$ cat config.mk
export PLATFORM = ihp-sg13g2
export DESIGN_NAME = mmio_bridge
export DESIGN_NICKNAME = d
export VERILOG_FILES = /design/src/rtl/mmio_bridge.sv
export SDC_FILE = /design/constraint.sdc
export NUM_CORES = 1
export LEC_CHECK = 0
export ABC_AREA = 1
export CAP_MARGIN = 40
export CORE_MARGIN = 24
export CORE_UTILIZATION = 60
export CTS_BUF_LIST = sg13g2_buf_2
export DETAILED_ROUTE_END_ITERATION = 10
export DONT_BUFFER_PORTS = 1
export MAX_ROUTING_LAYER = Metal4
export PLACE_DENSITY = 0.77
export SETUP_SLACK_MARGIN = 0.5
export SLEW_MARGIN = 10
export SYNTH_ARGS = -nofsm -noshare
export SYNTH_HDL_FRONTEND = slang
export SYNTH_SLANG_ARGS = --single-unit
$ cat constraint.sdc
create_clock -name clock -period 3.63 [get_ports clock]
set_input_delay 0.363 -clock clock [delete_from_list [all_inputs] [get_ports clock]]
set_output_delay 0.363 -clock clock [all_outputs]
set_load 0.03 [all_outputs]
$ cat src/rtl/mmio_bridge.sv
// ============================================================================
// Module   : mmio_bridge
// Brief    : dmem decoder routing RAM accesses and serving a small MMIO block
//            (input-event FIFO, two display registers, free-running counter).
// Revision : 1.0 - initial release
// ============================================================================
`default_nettype none

module mmio_bridge #(
  parameter logic [31:0] MMIO_BASE  = 32'h0000_1000,
  parameter int unsigned FIFO_DEPTH = 8
) (
  input  logic        clock,
  input  logic        reset,
  input  logic [31:0] address_dmem,
  input  logic [31:0] data,
  input  logic        wren,
  input  logic        mem_advance,
  output logic [31:0] q_dmem,
  output logic [31:0] ram_addr,
  output logic [31:0] ram_data,
  output logic        ram_wren,
  input  logic [31:0] ram_q,
  input  logic        evt_valid,
  input  logic [7:0]  evt_code,
  output logic        evt_ready,
  output logic [31:0] disp0,
  output logic [31:0] disp1
);

  localparam int unsigned c_PTR_W = $clog2(FIFO_DEPTH);
  localparam logic [4:0]  c_DEPTH = 5'(FIFO_DEPTH);

  localparam logic [31:0] c_OFF_STATUS = 32'd0;
  localparam logic [31:0] c_OFF_EVENT  = 32'd1;
  localparam logic [31:0] c_OFF_DISP0  = 32'd2;
  localparam logic [31:0] c_OFF_DISP1  = 32'd3;
  localparam logic [31:0] c_OFF_CYCLES = 32'd4;

  logic [7:0]         r_fifo [FIFO_DEPTH];
  logic [c_PTR_W-1:0] r_head;
  logic [c_PTR_W-1:0] r_tail;
  logic [4:0]         r_count;
  logic               r_overflow;
  logic [31:0]        r_disp0;
  logic [31:0]        r_disp1;
  logic [31:0]        r_cycles;

  logic        w_is_mmio;
  logic [31:0] w_offset;
  logic        w_full;
  logic        w_empty;
  logic        w_mmio_rd;
  logic        w_mmio_wr;
  logic        w_pop;
  logic        w_push;
  logic        w_ovf_set;
  logic        w_ovf_clr;
  logic [31:0] w_mmio_q;

  assign w_is_mmio = (address_dmem >= MMIO_BASE);
  assign w_offset  = address_dmem - MMIO_BASE;
  assign w_full    = (r_count == c_DEPTH);
  assign w_empty   = (r_count == 5'd0);

  // All MMIO side effects are qualified by mem_advance so a stalled access acts once.
  assign w_mmio_rd = ~wren & w_is_mmio & mem_advance;
  assign w_mmio_wr =  wren & w_is_mmio & mem_advance;

  assign w_pop     = w_mmio_rd & (w_offset == c_OFF_EVENT) & ~w_empty;
  // A pop frees the slot at the same edge, so a push while full still lands.
  assign w_push    = evt_valid & (~w_full | w_pop);
  assign w_ovf_set = evt_valid & w_full & ~w_pop;
  assign w_ovf_clr = w_mmio_rd & (w_offset == c_OFF_STATUS);

  assign ram_addr  = address_dmem;
  assign ram_data  = data;
  assign ram_wren  = wren & ~w_is_mmio;
  assign evt_ready = ~w_full;
  assign disp0     = r_disp0;
  assign disp1     = r_disp1;

  always_comb begin
    w_mmio_q = 32'b0;
    case (w_offset)
      c_OFF_STATUS: w_mmio_q = {26'b0, r_overflow, r_count};
      c_OFF_EVENT:  w_mmio_q = w_empty ? 32'b0 : {24'b0, r_fifo[r_head]};
      c_OFF_DISP0:  w_mmio_q = r_disp0;
      c_OFF_DISP1:  w_mmio_q = r_disp1;
      c_OFF_CYCLES: w_mmio_q = r_cycles;
      default:      w_mmio_q = 32'b0;
    endcase
  end

  assign q_dmem = w_is_mmio ? w_mmio_q : ram_q;

  // Storage array carries no reset; only pointers and count define validity.
  always_ff @(posedge clock) begin
    if (w_push) begin
      r_fifo[r_tail] <= evt_code;
    end
  end

  always_ff @(posedge clock or posedge reset) begin
    if (reset) begin
      r_head     <= '0;
      r_tail     <= '0;
      r_count    <= 5'd0;
      r_overflow <= 1'b0;
    end else begin
      if (w_push) begin
        r_tail <= r_tail + 1'b1;
      end
      if (w_pop) begin
        r_head <= r_head + 1'b1;
      end
      case ({w_push, w_pop})
        2'b10:   r_count <= r_count + 5'd1;
        2'b01:   r_count <= r_count - 5'd1;
        default: r_count <= r_count;
      endcase
      if (w_ovf_set) begin
        r_overflow <= 1'b1;
      end else if (w_ovf_clr) begin
        r_overflow <= 1'b0;
      end
    end
  end

  always_ff @(posedge clock or posedge reset) begin
    if (reset) begin
      r_disp0  <= 32'b0;
      r_disp1  <= 32'b0;
      r_cycles <= 32'b0;
    end else begin
      if (w_mmio_wr && (w_offset == c_OFF_DISP0)) begin
        r_disp0 <= data;
      end
      if (w_mmio_wr && (w_offset == c_OFF_DISP1)) begin
        r_disp1 <= data;
      end
      if (w_mmio_wr && (w_offset == c_OFF_CYCLES)) begin
        r_cycles <= data;
      end else begin
        r_cycles <= r_cycles + 32'd1;
      end
    end
  end

endmodule

`default_nettype wire

==> run_results.csv, run 1 <==
group,metric,value,unit
finish,drive_above_1_share,5.045,%
clock_network,clockRootBuffer,"sg13g2_buf_2",
die,placement_rows,42,
synth,yosys-top-cells-area,"sg13g2_dfrbpq_1 52%, sg13g2_nand2_1 10%, sg13g2_o21ai_1 9.0%",
place,place.detailed.hpwl,30090,µm
detailed_routing,detail-route-antenna-nets,0,
critical_path,setup.worst_path.end_class,"register",
synth,ys_seq_area_share,51.79,%
timing,final.period_utilization,73.61,%
finish,multi_input_gate_area,6305,µm²
critical_path,endpoint_of_the_worst_register_to_register_path,"r_cycles[29]",
run_status,failed_checks,"fanout limit",
die,die_width,212.7,µm
die,ioPinCount,271,
detailed_routing,vias,7832,
detailed_routing,drt_iter0_markers,412,
detailed_routing,avg_wl_per_cell,31.03,µm
detailed_routing,routed_wirelength,37520,µm
finish,number_of_antenna_repair_diodes,0,
clock_network,cts_resized,0,
synth,yosysUniqueCellTypes,30,
timing,fanout_violations,1,
finish,seqCellArea,8426,µm²
critical_path,worstPathRequired,3.96,ns
place,routabilityCongestion,0.7605,
clock_network,post_cts_setup_buffer_count,0,
timing,fin_setup_tns,0,ns
grt,antenna_found_initial,0,
timing,post-route-min-period,2.672,ns
finish,fill_cells,1339,
finish,flow.area_growth_from_synthesis,5.152,%
clock_network,clock_tree_from_tritoncts,"done",
synth,syn_area,16270,µm²
clock_network,cts.sinks,172,
timing,timing.clock.skew,0.02797,ns
timing,maxSlewViolCount,0,
grt,via_count_of_the_first_global_routing_pass,7709,
min_path,hold_path.class,"input pin to register",
critical_path,timing.critical_path.cells,"nand2_2 > nor3_2 > nand4_1 > nor3_2 > nand4_1 > nor3_2 > nand4_1 > nor3_2 > nand4_1 > nor3_2 > a21oi_1 > nand2b_1 > nand2_1",
timing,max_freq,374.2,MHz
detailed_routing,route.metal3.wl,18260,µm
finish,finalCoreUtilization,65.46,%
detailed_routing,metal2_length,17610,µm
die,die_y,212.7,µm
critical_path,cpMostUsedCell,"sg13g2_nor3_2",
min_path,worst_hold_startpoint,"data[28]",
grt,grt_first_pass_wirelength,55330,µm
synth,syn-instance-count,1111,
finish,num-nets-final,1308,
min_path,timing.hold.worst_endpoint,"disp0[28]",
clock_network,cts.htree.levels,5,
die,design.core.area,26140,µm²
clock_network,cts-buffers-inserted,49,
synth,count_of_synthesis_stage_warnings_from_yosys,1,
place,place.port_buffers,0,
timing,timing.hold.ws,0.05642,ns
critical_path,startpoint_type,"register",
synth,synth_area_leader_cell,"sg13g2_dfrbpq_1",
die,start_util,62.25,%
synth,synth_area_per_cell,14.65,µm²
synth,synth.top_cell.area_share,51.79,%
power_and_ir_drop,largest_vdd_supply_drop,7.352,mV
timing,final-hold-violation-count,0,
critical_path,highest_fanout_seen_on_the_critical_path,6,
critical_path,register_to_register_setup_slack,0.96,ns
timing,worst_slew_margin_rel,79.96,%
critical_path,number_of_cell_instances_on_the_worst_register_to_register_path,13,
power_and_ir_drop,power_density,256.0,nW/µm²
grt,grt_start_max_net_pins,17,
timing,timing_worst_slew_pin_value,0.5026,ns
synth,ys_ff_latch,172,
timing,setup-violations-final,0,
run_status,run_status,"complete, but fails checks",
clock_network,cts-hold-fix-buffers,1,
die,floorplan.die_area,45230,µm²
clock_network,cts-root-to-sink-buffers,3,
clock_network,path_clk_slew,0.07,ns
critical_path,cp.arrival,3.00,ns
timing,rsz0062_at_grt,"no",
clock_network,clk-insertion-delay-late,0.46,ns
power_and_ir_drop,power,4.379,mW
critical_path,rr_startpoint,"r_cycles[0]",
power_and_ir_drop,power_leakage,636.0,nW
min_path,hold_depth,2,
die,tap-cell-count,0,
detailed_routing,drt-vias-per-instance,6.478,
critical_path,critPathKind,"register to register",
detailed_routing,drt_first_pass_iters,5,
flow_run,max-cap-violations,0,
critical_path,stage_delay_of_the_slowest_cell_on_the_critical_path,0.39,ns
critical_path,slowest_stage,"sg13g2_nand4_1",
grt,globalRoute.totalOverflow,0,
grt,global_route.usage.total,14.89,%
detailed_routing,wl_metal4,1653,µm
detailed_routing,remaining_drc_errors,0,
==> report_power, final <==
group          internal (mW)  total, mW  switching [mW]
combinational          0.204      0.503           0.299
sequential              3.01       3.15           0.134
clock                  0.277      0.731           0.453
==> cells by family after synthesis <==
kind of cell / synth area share, %
AO/OA/AOI/OAI: 15.26
XOR/XNOR: 1.517
buffers and inverters: 9.423
flip-flops: 51.79
multiplexers: 0.6691
other: 0.04461
AND/OR/NAND/NOR: 21.30
==> registers in the layout, summed over array words and instances (netlist names) <==
register	cells
disp1	32
r_tail	3
r_overflow	1
disp0	32
r_cycles	32
r_fifo	64
r_head	3
r_count	5
==> placed cells by master, fill, tap and decap left out <==
cell                  count
sg13g2_nand3b_1           4
sg13g2_nand2_1          230
sg13g2_nor2_2             2
sg13g2_nand4_1            8
sg13g2_dfrbpq_1         172
sg13g2_a221oi_1          17
sg13g2_nor2_1            42
sg13g2_mux2_1             6
sg13g2_nor2b_1           10
sg13g2_and4_1             1
sg13g2_tiehi             64
sg13g2_nand2_2            4
sg13g2_dlygate4sd3_1      9
sg13g2_buf_1             85
sg13g2_and2_1             2
sg13g2_xor2_1             5
sg13g2_a22oi_1           43
sg13g2_buf_2             50
sg13g2_a21oi_1           27
sg13g2_or2_1              1
sg13g2_nor3_1            11
sg13g2_nand2b_1          22
sg13g2_or3_1              1
sg13g2_nor4_1            10
sg13g2_xnor2_1           12
sg13g2_inv_1            128
sg13g2_nor3_2             5
sg13g2_nand3_1           72
sg13g2_a21o_1             5
sg13g2_o21ai_1          161
==> worst max-delay path by stage <==
stage                           from      endpoint  slack [ns]
global route             r_cycles[1]  r_cycles[31]        0.64
detailed placement       r_cycles[1]  r_cycles[31]        1.00
CTS                      r_cycles[0]  r_cycles[29]        0.99
floorplan                      reset      disp0[0]        1.20
global placement    address_dmem[13]    q_dmem[13]        1.05
finish                   r_cycles[0]  r_cycles[29]        0.96
==> critical path: cells and delay by family (launching register included) <==
kind,cells,cell delay (ns)
AND/OR/NAND/NOR,12,2.21
flip-flops,1,0.22
AO/OA/AOI/OAI,1,0.11
==> area by class of cell <==
cell class	instances	share of cell area [%]
Clock buffer	49	2.598
Clock inverter	12	0.3818
Inverter	116	3.690
Multi-Input combinational cell	701	36.85
Sequential cell	172	49.25
Tie cell	64	2.715
Timing Repair Buffer	95	4.517
==> stage by stage <==
stage	worst slack [ns]	instances	instance area, µm²
after CTS	0.9888	1201	16980
final	0.9579	1209	17110
after global routing	0.6449	1209	17110
after global placement	1.052	1139	16450
after floorplan	1.204	1174	16730
after detailed placement	1.005	1139	16450
==> Yosys cell counts <==
cell	count
sg13g2_a21o_1	5
sg13g2_nand3_1	72
sg13g2_inv_1	116
sg13g2_xnor2_1	12
sg13g2_nor2b_1	10
sg13g2_nand2b_1	22
sg13g2_nor3_2	5
sg13g2_o21ai_1	161
sg13g2_or3_1	1
sg13g2_nand2_1	230
sg13g2_dfrbpq_1	172
sg13g2_nand3b_1	4
sg13g2_a21oi_1	27
sg13g2_buf_1	119
sg13g2_and2_1	2
sg13g2_nand4_1	8
sg13g2_mux2_1	6
sg13g2_and4_1	1
sg13g2_tiehi	1
sg13g2_buf_8	1
sg13g2_nor2_2	2
sg13g2_or2_1	1
sg13g2_a221oi_1	17
sg13g2_nor4_1	10
sg13g2_a22oi_1	43
sg13g2_nor2_1	42
sg13g2_nand2_2	4
sg13g2_xor2_1	5
sg13g2_buf_4	1
sg13g2_nor3_1	11
==> per-layer routing <==
metal / GRT usage [%] / up-vias / share of wire, %
Metal1: - / 3873 / -
Metal2: 24.84 / 3684 / 47
Metal3: 18.45 / 275 / 49
Metal4: 0.3985 / 0 / 4.4
Metal5: - / - / 0
(Power assumes the default switching activity.)
==> inputs of run 2 (changes only) <==
--- a/config.mk
+++ b/config.mk
@@ -5,7 +5,7 @@
 export SDC_FILE = /design/constraint.sdc
 export NUM_CORES = 1
 export LEC_CHECK = 0
-export ABC_AREA = 1
+export ABC_AREA = 0
 export CAP_MARGIN = 40
 export CORE_MARGIN = 24
 export CORE_UTILIZATION = 60
==> constraint.sdc (replaced) <==
create_clock -name clock -period 2.6 [get_ports clock]
set_input_delay 0.26 -clock clock [delete_from_list [all_inputs] [get_ports clock]]
set_output_delay 0.26 -clock clock [all_outputs]
set_load 0.03 [all_outputs]
==> run 2 against run 1 <==
  * Global-route usage fell by 0.26 points
  * Clock power grew 42%
  * Die area rose by 1.0%
  * Total power increased by 46%
  * The run still ends with fanout limit unresolved
  * Flip-flop and latch count unchanged
  * Final cell count fell by 22%
  * Routed wire length is 0.98% lower
  * Utilization is 0.47 points higher
  * Clock-buffer cell count unchanged
  * Register-to-register slack got worse by 0.25 ns
  * First-iteration DRC count rose by 15%
  * Via count decreased by 14%
==> run_results.csv, run 2 <==
group,metric,value,unit
run_status,run_status,"complete, but fails checks",
run_status,failed_checks,"fanout limit",
critical_path,register_to_register_setup_slack,0.71,ns
synth,synth_compound_gate_area_share,7.628,%
die,ioPinCount,271,
synth,synth_comb_area_leader,"multiplexers",
critical_path,number_of_cell_instances_on_the_worst_register_to_register_path,8,
timing,rsz0062_at_grt,"yes",
detailed_routing,detail-route-antenna-nets,0,
grt,grt_first_pass_wirelength,54070,µm
critical_path,highest_fanout_seen_on_the_critical_path,8,
synth,yosys-top-cells-area,"sg13g2_dfrbpq_1 51%, sg13g2_mux2_1 17%, sg13g2_buf_1 5.3%",
grt,global_route.usage.total,14.63,%
power_and_ir_drop,power_density,359.9,nW/µm²
detailed_routing,drt_first_pass_iters,4,
grt,grt_start_max_net_pins,38,
clock_network,cts.sinks,172,
finish,finalCoreUtilization,65.93,%
flow_run,max-cap-violations,0,
timing,setup-violations-final,0,
clock_network,cts.htree.levels,5,
synth,syn-instance-count,836,
timing,fin_setup_tns,0,ns
timing,timing_worst_slew_pin_value,0.4608,ns
critical_path,setup.worst_path.end_class,"primary output",
critical_path,endpoint_of_the_worst_register_to_register_path,"r_fifo[6][4]",
synth,multiplexer_area_fraction_after_synthesis,20.86,%
critical_path,stage_delay_of_the_slowest_cell_on_the_critical_path,0.35,ns
place,place.port_buffers,0,
die,tap-cell-count,0,
critical_path,slowest_stage,"sg13g2_o21ai_1",
detailed_routing,vias,6709,
min_path,timing.hold.worst_endpoint,"r_tail[0]",
clock_network,clk-insertion-delay-late,0.46,ns
synth,synth_simple_gate_area_share,9.837,%
critical_path,worstSetupStartpoint,"address_dmem[4]",
timing,final-hold-violation-count,0,
clock_network,clock_tree_from_tritoncts,"done",
place,place.detailed.hpwl,28090,µm
min_path,worst_hold_startpoint,"evt_valid",
synth,post-synth-top-count-cell,"sg13g2_dfrbpq_1",
critical_path,cpMostUsedCell,"sg13g2_buf_2",
detailed_routing,drt-vias-per-instance,7.077,
finish,num-nets-final,1044,
finish,most-common-layout-cells,"171 x sg13g2_dfrbpq_1, 156 x sg13g2_mux2_1, 65 x sg13g2_buf_1",
synth,synth.top_cell.area_share,51.10,%
synth,yosysUniqueCellTypes,34,
timing,timing.hold.ws,0.04253,ns
timing,post-route-min-period,2.000,ns
power_and_ir_drop,power_leakage,679.7,nW
detailed_routing,routed_wirelength,37160,µm
grt,globalRoute.totalOverflow,0,
clock_network,clockRootBuffer,"sg13g2_buf_2",
finish,number_of_flip_flops_in_the_largest_register,64,
timing,maxSlewViolCount,0,
timing,final.period_utilization,76.94,%
synth,synth_area_leader_cell,"sg13g2_dfrbpq_1",
synth,ys_ff_latch,172,
synth,synth_area_per_cell,19.73,µm²
synth,syn_area,16490,µm²
die,start_util,61.27,%
min_path,hold_path.class,"input pin to register",
detailed_routing,remaining_drc_errors,0,
synth,synth_top_flop_cell,"sg13g2_dfrbpq_1",
synth,synth_commonest_cells,"172 x sg13g2_dfrbpq_1, 156 x sg13g2_mux2_1, 120 x sg13g2_buf_1",
timing,max_freq,499.9,MHz
die,placement_rows,43,
detailed_routing,drt_iter0_markers,475,
critical_path,rr_startpoint,"r_count[1]",
critical_path,critPathKind,"input pin to primary output",
timing,fanout_violations,1,
grt,antenna_found_initial,3,
timing,timing.clock.skew,0.02380,ns
critical_path,worstPathRequired,2.34,ns
timing,worst_slew_margin_rel,81.62,%
synth,ys_seq_area_share,51.10,%
critical_path,startpoint_type,"input pin",
die,floorplan.die_area,45700,µm²
finish,drive_above_1_share,7.513,%
synth,count_of_synthesis_stage_warnings_from_yosys,1,
power_and_ir_drop,largest_vdd_supply_drop,3.192,mV
synth,yosys.area_share.xor_xnor,3.697,%
clock_network,path_clk_slew,0.06,ns
grt,via_count_of_the_first_global_routing_pass,6825,
die,die_width,213.8,µm
finish,largest_register,"r_fifo",
clock_network,cts-root-to-sink-buffers,3,
die,design.core.area,26920,µm²
finish,fill_cells,1229,
clock_network,cts-buffers-inserted,49,
finish,layout.cells.most_common,"sg13g2_dfrbpq_1",
detailed_routing,avg_wl_per_cell,39.19,µm
die,die_y,213.8,µm
finish,flow.area_growth_from_synthesis,7.602,%
place,routabilityCongestion,0.7733,
critical_path,cp.arrival,1.74,ns
min_path,hold_depth,3,
critical_path,timing.critical_path.cells,"nor4_2 > nand4_1 > buf_2 > nor2_2 > nand3_1 > buf_4 > buf_1 > buf_2 > o21ai_1",
-- run 2: cell type report --
type | count | area [µm²] | share of cell area, %
multi-input combinational | 515 | 6949 | 39.16
sequential | 172 | 8428 | 47.49
clock buffer | 49 | 444.5 | 2.505
timing repair buffer | 120 | 1305 | 7.352
antenna | 3 | 16.33 | 0.09202
tie | 64 | 464.5 | 2.618
inverter | 13 | 72.58 | 0.4090
clock inverter | 12 | 65.32 | 0.3681
-- run 2: cells by family (layout without fill, tap and decap cells) --
group                  Yosys count  in the layout
flip-flops                     172            172
AO/OA/AOI/OAI                  128            128
buffers and inverters          148            194
other                            1             67
multiplexers                   172            172
AND/OR/NAND/NOR                173            173
XOR/XNOR                        42             42
-- run 2: worst max path at each step --
| stage | to | slack, ns | cells past startpoint |
|---|---|---|---|
| floorplan | disp0[10] | 0.83 | 8 |
| global placement | q_dmem[19] | 0.46 | 7 |
| detailed placement | q_dmem[10] | 0.38 | 7 |
| CTS | q_dmem[3] | 0.51 | 4 |
| global route | q_dmem[4] | 0.48 | 5 |
| finish | q_dmem[16] | 0.60 | 9 |
-- run 2: critical path, delay by kind of cell --
kind,cells,cell delay [ns]
buffers and inverters,4,0.60
AND/OR/NAND/NOR,4,0.53
AO/OA/AOI/OAI,1,0.35
-- run 2: layer usage --
layer   share of wire, %  vias to the layer above  routed length (µm)  global-route usage [%]
Metal5                 0                        -                   0                       -
Metal1                 -                     3204                   -                       -
Metal2                54                     3283               20180                   27.56
Metal3                42                      222               15730                   15.71
Metal4               3.4                        0                1245                  0.3120
-- run 2: power breakdown --
group	internal [mW]	switching, mW
Combinational	0.537	0.290
Sequential	4.29	0.225
Clock	0.387	0.655
-- run 2: repair_timing --
item / 4_1_cts / 5_1_grt
hold buffers: 42 / 1
hold endpoints to repair: 166 / 2
gates resized for setup: 5 / 5
endpoints found under the setup margin: 26 / 24
pin swaps: 6 / 5
setup buffers: 3 / 2
-- run 2: stage by stage --
stage,instances,power (mW),worst slack [ns],area (µm²)
3_5_place_dp,836,5.352,0.3775,16430
3_3_place_gp,836,5.293,0.4619,16430
4_1_cts,942,6.377,0.5114,17670
6_report,948,6.386,0.5995,17740
2_1_floorplan,899,5.245,0.8259,16950
5_1_grt,948,6.603,0.4784,17740
==> inputs of run 3 (changes only) <==
==> constraint.sdc (replaced) <==
create_clock -name clock -period 2.08 [get_ports clock]
set_input_delay 0.208 -clock clock [delete_from_list [all_inputs] [get_ports clock]]
set_output_delay 0.208 -clock clock [all_outputs]
set_load 0.03 [all_outputs]
==> run 3 against run 2 <==
  * The run still ends with fanout limit unresolved
  * Worst hold slack better by 0.047 ns
  * Clock power is 23% higher
  * Utilization is 5.0 points higher
  * Global-route usage is 0.48 points higher
  * Sequential share of layout area is 3.3 points lower
  * Flip-flop and latch count stayed put
  * Critical endpoint is now q_dmem[5]
==> run_results.csv, run 3 (synthesis results as in run 2) <==
group,metric,value,unit
run_status,run_status,"complete, but fails checks",
run_status,failed_checks,"fanout limit",
grt,grt.metal2_usage,28.31,%
finish,number_of_flip_flops_in_the_largest_register,64,
critical_path,endpoint_of_the_worst_register_to_register_path,"r_fifo[5][0]",
min_path,hold_path.class,"input pin to asynchronous set/reset pin",
place,dpl.cell_count,871,
critical_path,rr_startpoint,"r_count[4]",
critical_path,cp_capture_point,"q_dmem[5]",
critical_path,worstSetupStartpoint,"r_head[0]",
grt,grt_start_max_net_pins,38,
finish,flow.area_growth_from_synthesis,15.72,%
power_and_ir_drop,power,8.072,mW
critical_path,startpoint_type,"register",
critical_path,register_to_register_setup_slack,0.57,ns
finish,multi_input_gate_area,7069,µm²
clock_network,clockRootBuffer,"sg13g2_buf_2",
clock_network,clock_tree_from_tritoncts,"done",
detailed_routing,drt_iter0_markers,430,
clock_network,cts.sinks,172,
critical_path,worstPathRequired,1.87,ns
critical_path,number_of_cell_instances_on_the_worst_register_to_register_path,8,
timing,final.period_utilization,87.11,%
finish,seqCellArea,8439,µm²
finish,drive_above_1_share,15.96,%
critical_path,highest_fanout_seen_on_the_critical_path,8,
finish,most-common-layout-cells,"165 x sg13g2_dfrbpq_1, 156 x sg13g2_mux2_1, 94 x sg13g2_buf_2",
detailed_routing,vias,7027,
critical_path,critPathKind,"register to primary output",
grt,global_route.usage.total,15.11,%
die,ioPinCount,271,
timing,rsz0062_at_grt,"yes",
die,floorplan.die_area,45700,µm²
power_and_ir_drop,largest_vdd_supply_drop,4.162,mV
critical_path,cp.arrival,1.60,ns
grt,globalRoute.totalOverflow,0,
timing,max_freq,551.9,MHz
grt,grt_first_pass_wirelength,55920,µm
place,dp_worst_setup_slack,0.1160,ns
timing,worst_slew_margin_rel,82.49,%
grt,via_count_of_the_first_global_routing_pass,7056,
grt,antenna_found_initial,0,
die,tap-cell-count,0,
timing,finalWorstSetupSlack,0.2681,ns
timing,post-route-min-period,1.812,ns
timing,maxSlewViolCount,0,
flow_run,max-cap-violations,0,
clock_network,cts.htree.levels,5,
timing,timing_worst_slew_pin_value,0.4390,ns
grt,gr-usage-metal4,0.4583,%
place,place.detailed.hpwl,29200,µm
die,placement_rows,43,
timing,fanout_violations,1,
detailed_routing,drt_first_pass_iters,5,
detailed_routing,detail-route-antenna-nets,0,
timing,final-hold-violation-count,0,
power_and_ir_drop,power_leakage,630.3,nW
critical_path,setup.worst_path.end_class,"primary output",
detailed_routing,remaining_drc_errors,0,
clock_network,path_clk_slew,0.07,ns
clock_network,clk-insertion-delay-late,0.45,ns
die,start_util,61.27,%
finish,fill_cells,1116,
timing,fin_setup_tns,0,ns
detailed_routing,drt-vias-per-instance,6.796,
detailed_routing,avg_wl_per_cell,37.60,µm
finish,num-nets-final,1133,
timing,setup-violations-final,0,
finish,number_of_antenna_repair_diodes,0,
finish,layout.cells.most_common,"sg13g2_dfrbpq_1",
power_and_ir_drop,power_density,423.0,nW/µm²
die,die_width,213.8,µm
finish,largest_register,"r_fifo",
timing,timing.clock.skew,0.02052,ns
die,design.core.area,26920,µm²
finish,final_cell_count_no_fill,1034,
finish,postLayoutCellArea,19080,µm²
clock_network,cts-root-to-sink-buffers,3,
die,die_y,213.8,µm
place,routabilityCongestion,0.7683,
grt,use_metal3,16.25,%
grt,grt_most_used_layer,"Metal2",
detailed_routing,routed_wirelength,38880,µm
place,place.port_buffers,0,
clock_network,cts-buffers-inserted,49,
place,detailed_place.area,16770,µm²
## run 3: cell count changes in the layout (fill, tap and decap cells not counted), moves of 3 or more
cell / change
sg13g2_dlygate4sd3_1: +4
sg13g2_buf_1: +14
sg13g2_buf_8: +15
sg13g2_nor4_1: -6
sg13g2_dfrbpq_1: -6
sg13g2_dfrbpq_2: +6
sg13g2_nor3_1: -5
sg13g2_buf_4: +16
sg13g2_nor3_2: +5
sg13g2_antennanp: -3
sg13g2_buf_2: +37
sg13g2_nor4_2: +6
sg13g2_buf_16: +3
## run 3: critical path: stages, from the launching register on
cell,delay (ns)
sg13g2_dfrbpq_2,0.25
sg13g2_buf_16,0.10
sg13g2_buf_1,0.08
sg13g2_buf_8,0.08
sg13g2_mux4_1,0.21
sg13g2_mux2_1,0.13
sg13g2_a22oi_1,0.09
sg13g2_o21ai_1,0.09
sg13g2_buf_4,0.11
## run 3: cell type report
cell class                      count  area share (%)
Clock buffer                       49           2.329
Clock inverter                     12          0.3423
Inverter                           13          0.3803
Multi-Input combinational cell    515           37.04
Sequential cell                   172           44.22
Tie cell                           64           2.434
Timing Repair Buffer              209           13.25
## run 3: how the worst min path moves through the flow
stage                    start      endpoint  slack, ns  cells after the start
6_report                 reset  r_cycles[24]       0.09                      2
5_1_grt                  reset  r_cycles[24]       0.03                      2
4_1_cts        address_dmem[1]    r_overflow       0.01                      4
3_5_place_dp         r_head[2]     r_head[2]       0.29                      1
3_3_place_gp         r_head[2]     r_head[2]       0.27                      1
2_1_floorplan       r_overflow    r_overflow       0.27                      2
## run 3: metrics by stage
stage	hold WS (ns)	util, %
global route	0.02761	70.90
detailed placement	0.2921	62.29
global placement	0.2692	62.29
finish	0.08994	70.90
floorplan	0.2704	-
CTS	0.009768	68.75
## run 3: metal layers
metal	routed length, µm	up-vias
Metal1	-	3380
Metal2	21080	3383
Metal3	16170	264
Metal4	1628	0
Metal5	0	-
## run 3: report_power, final
group / internal [mW] / switching [mW]
logic: 0.725 / 0.418
clock network: 0.484 / 0.795
registers: 5.37 / 0.275
## run 3: repair_timing
action,in CTS,in global routing
pin swaps,15,40
hold endpoints to repair,166,5
hold buffers,44,3
endpoints found under the setup margin,113,166
gates resized for setup,47,58
setup buffers,30,25
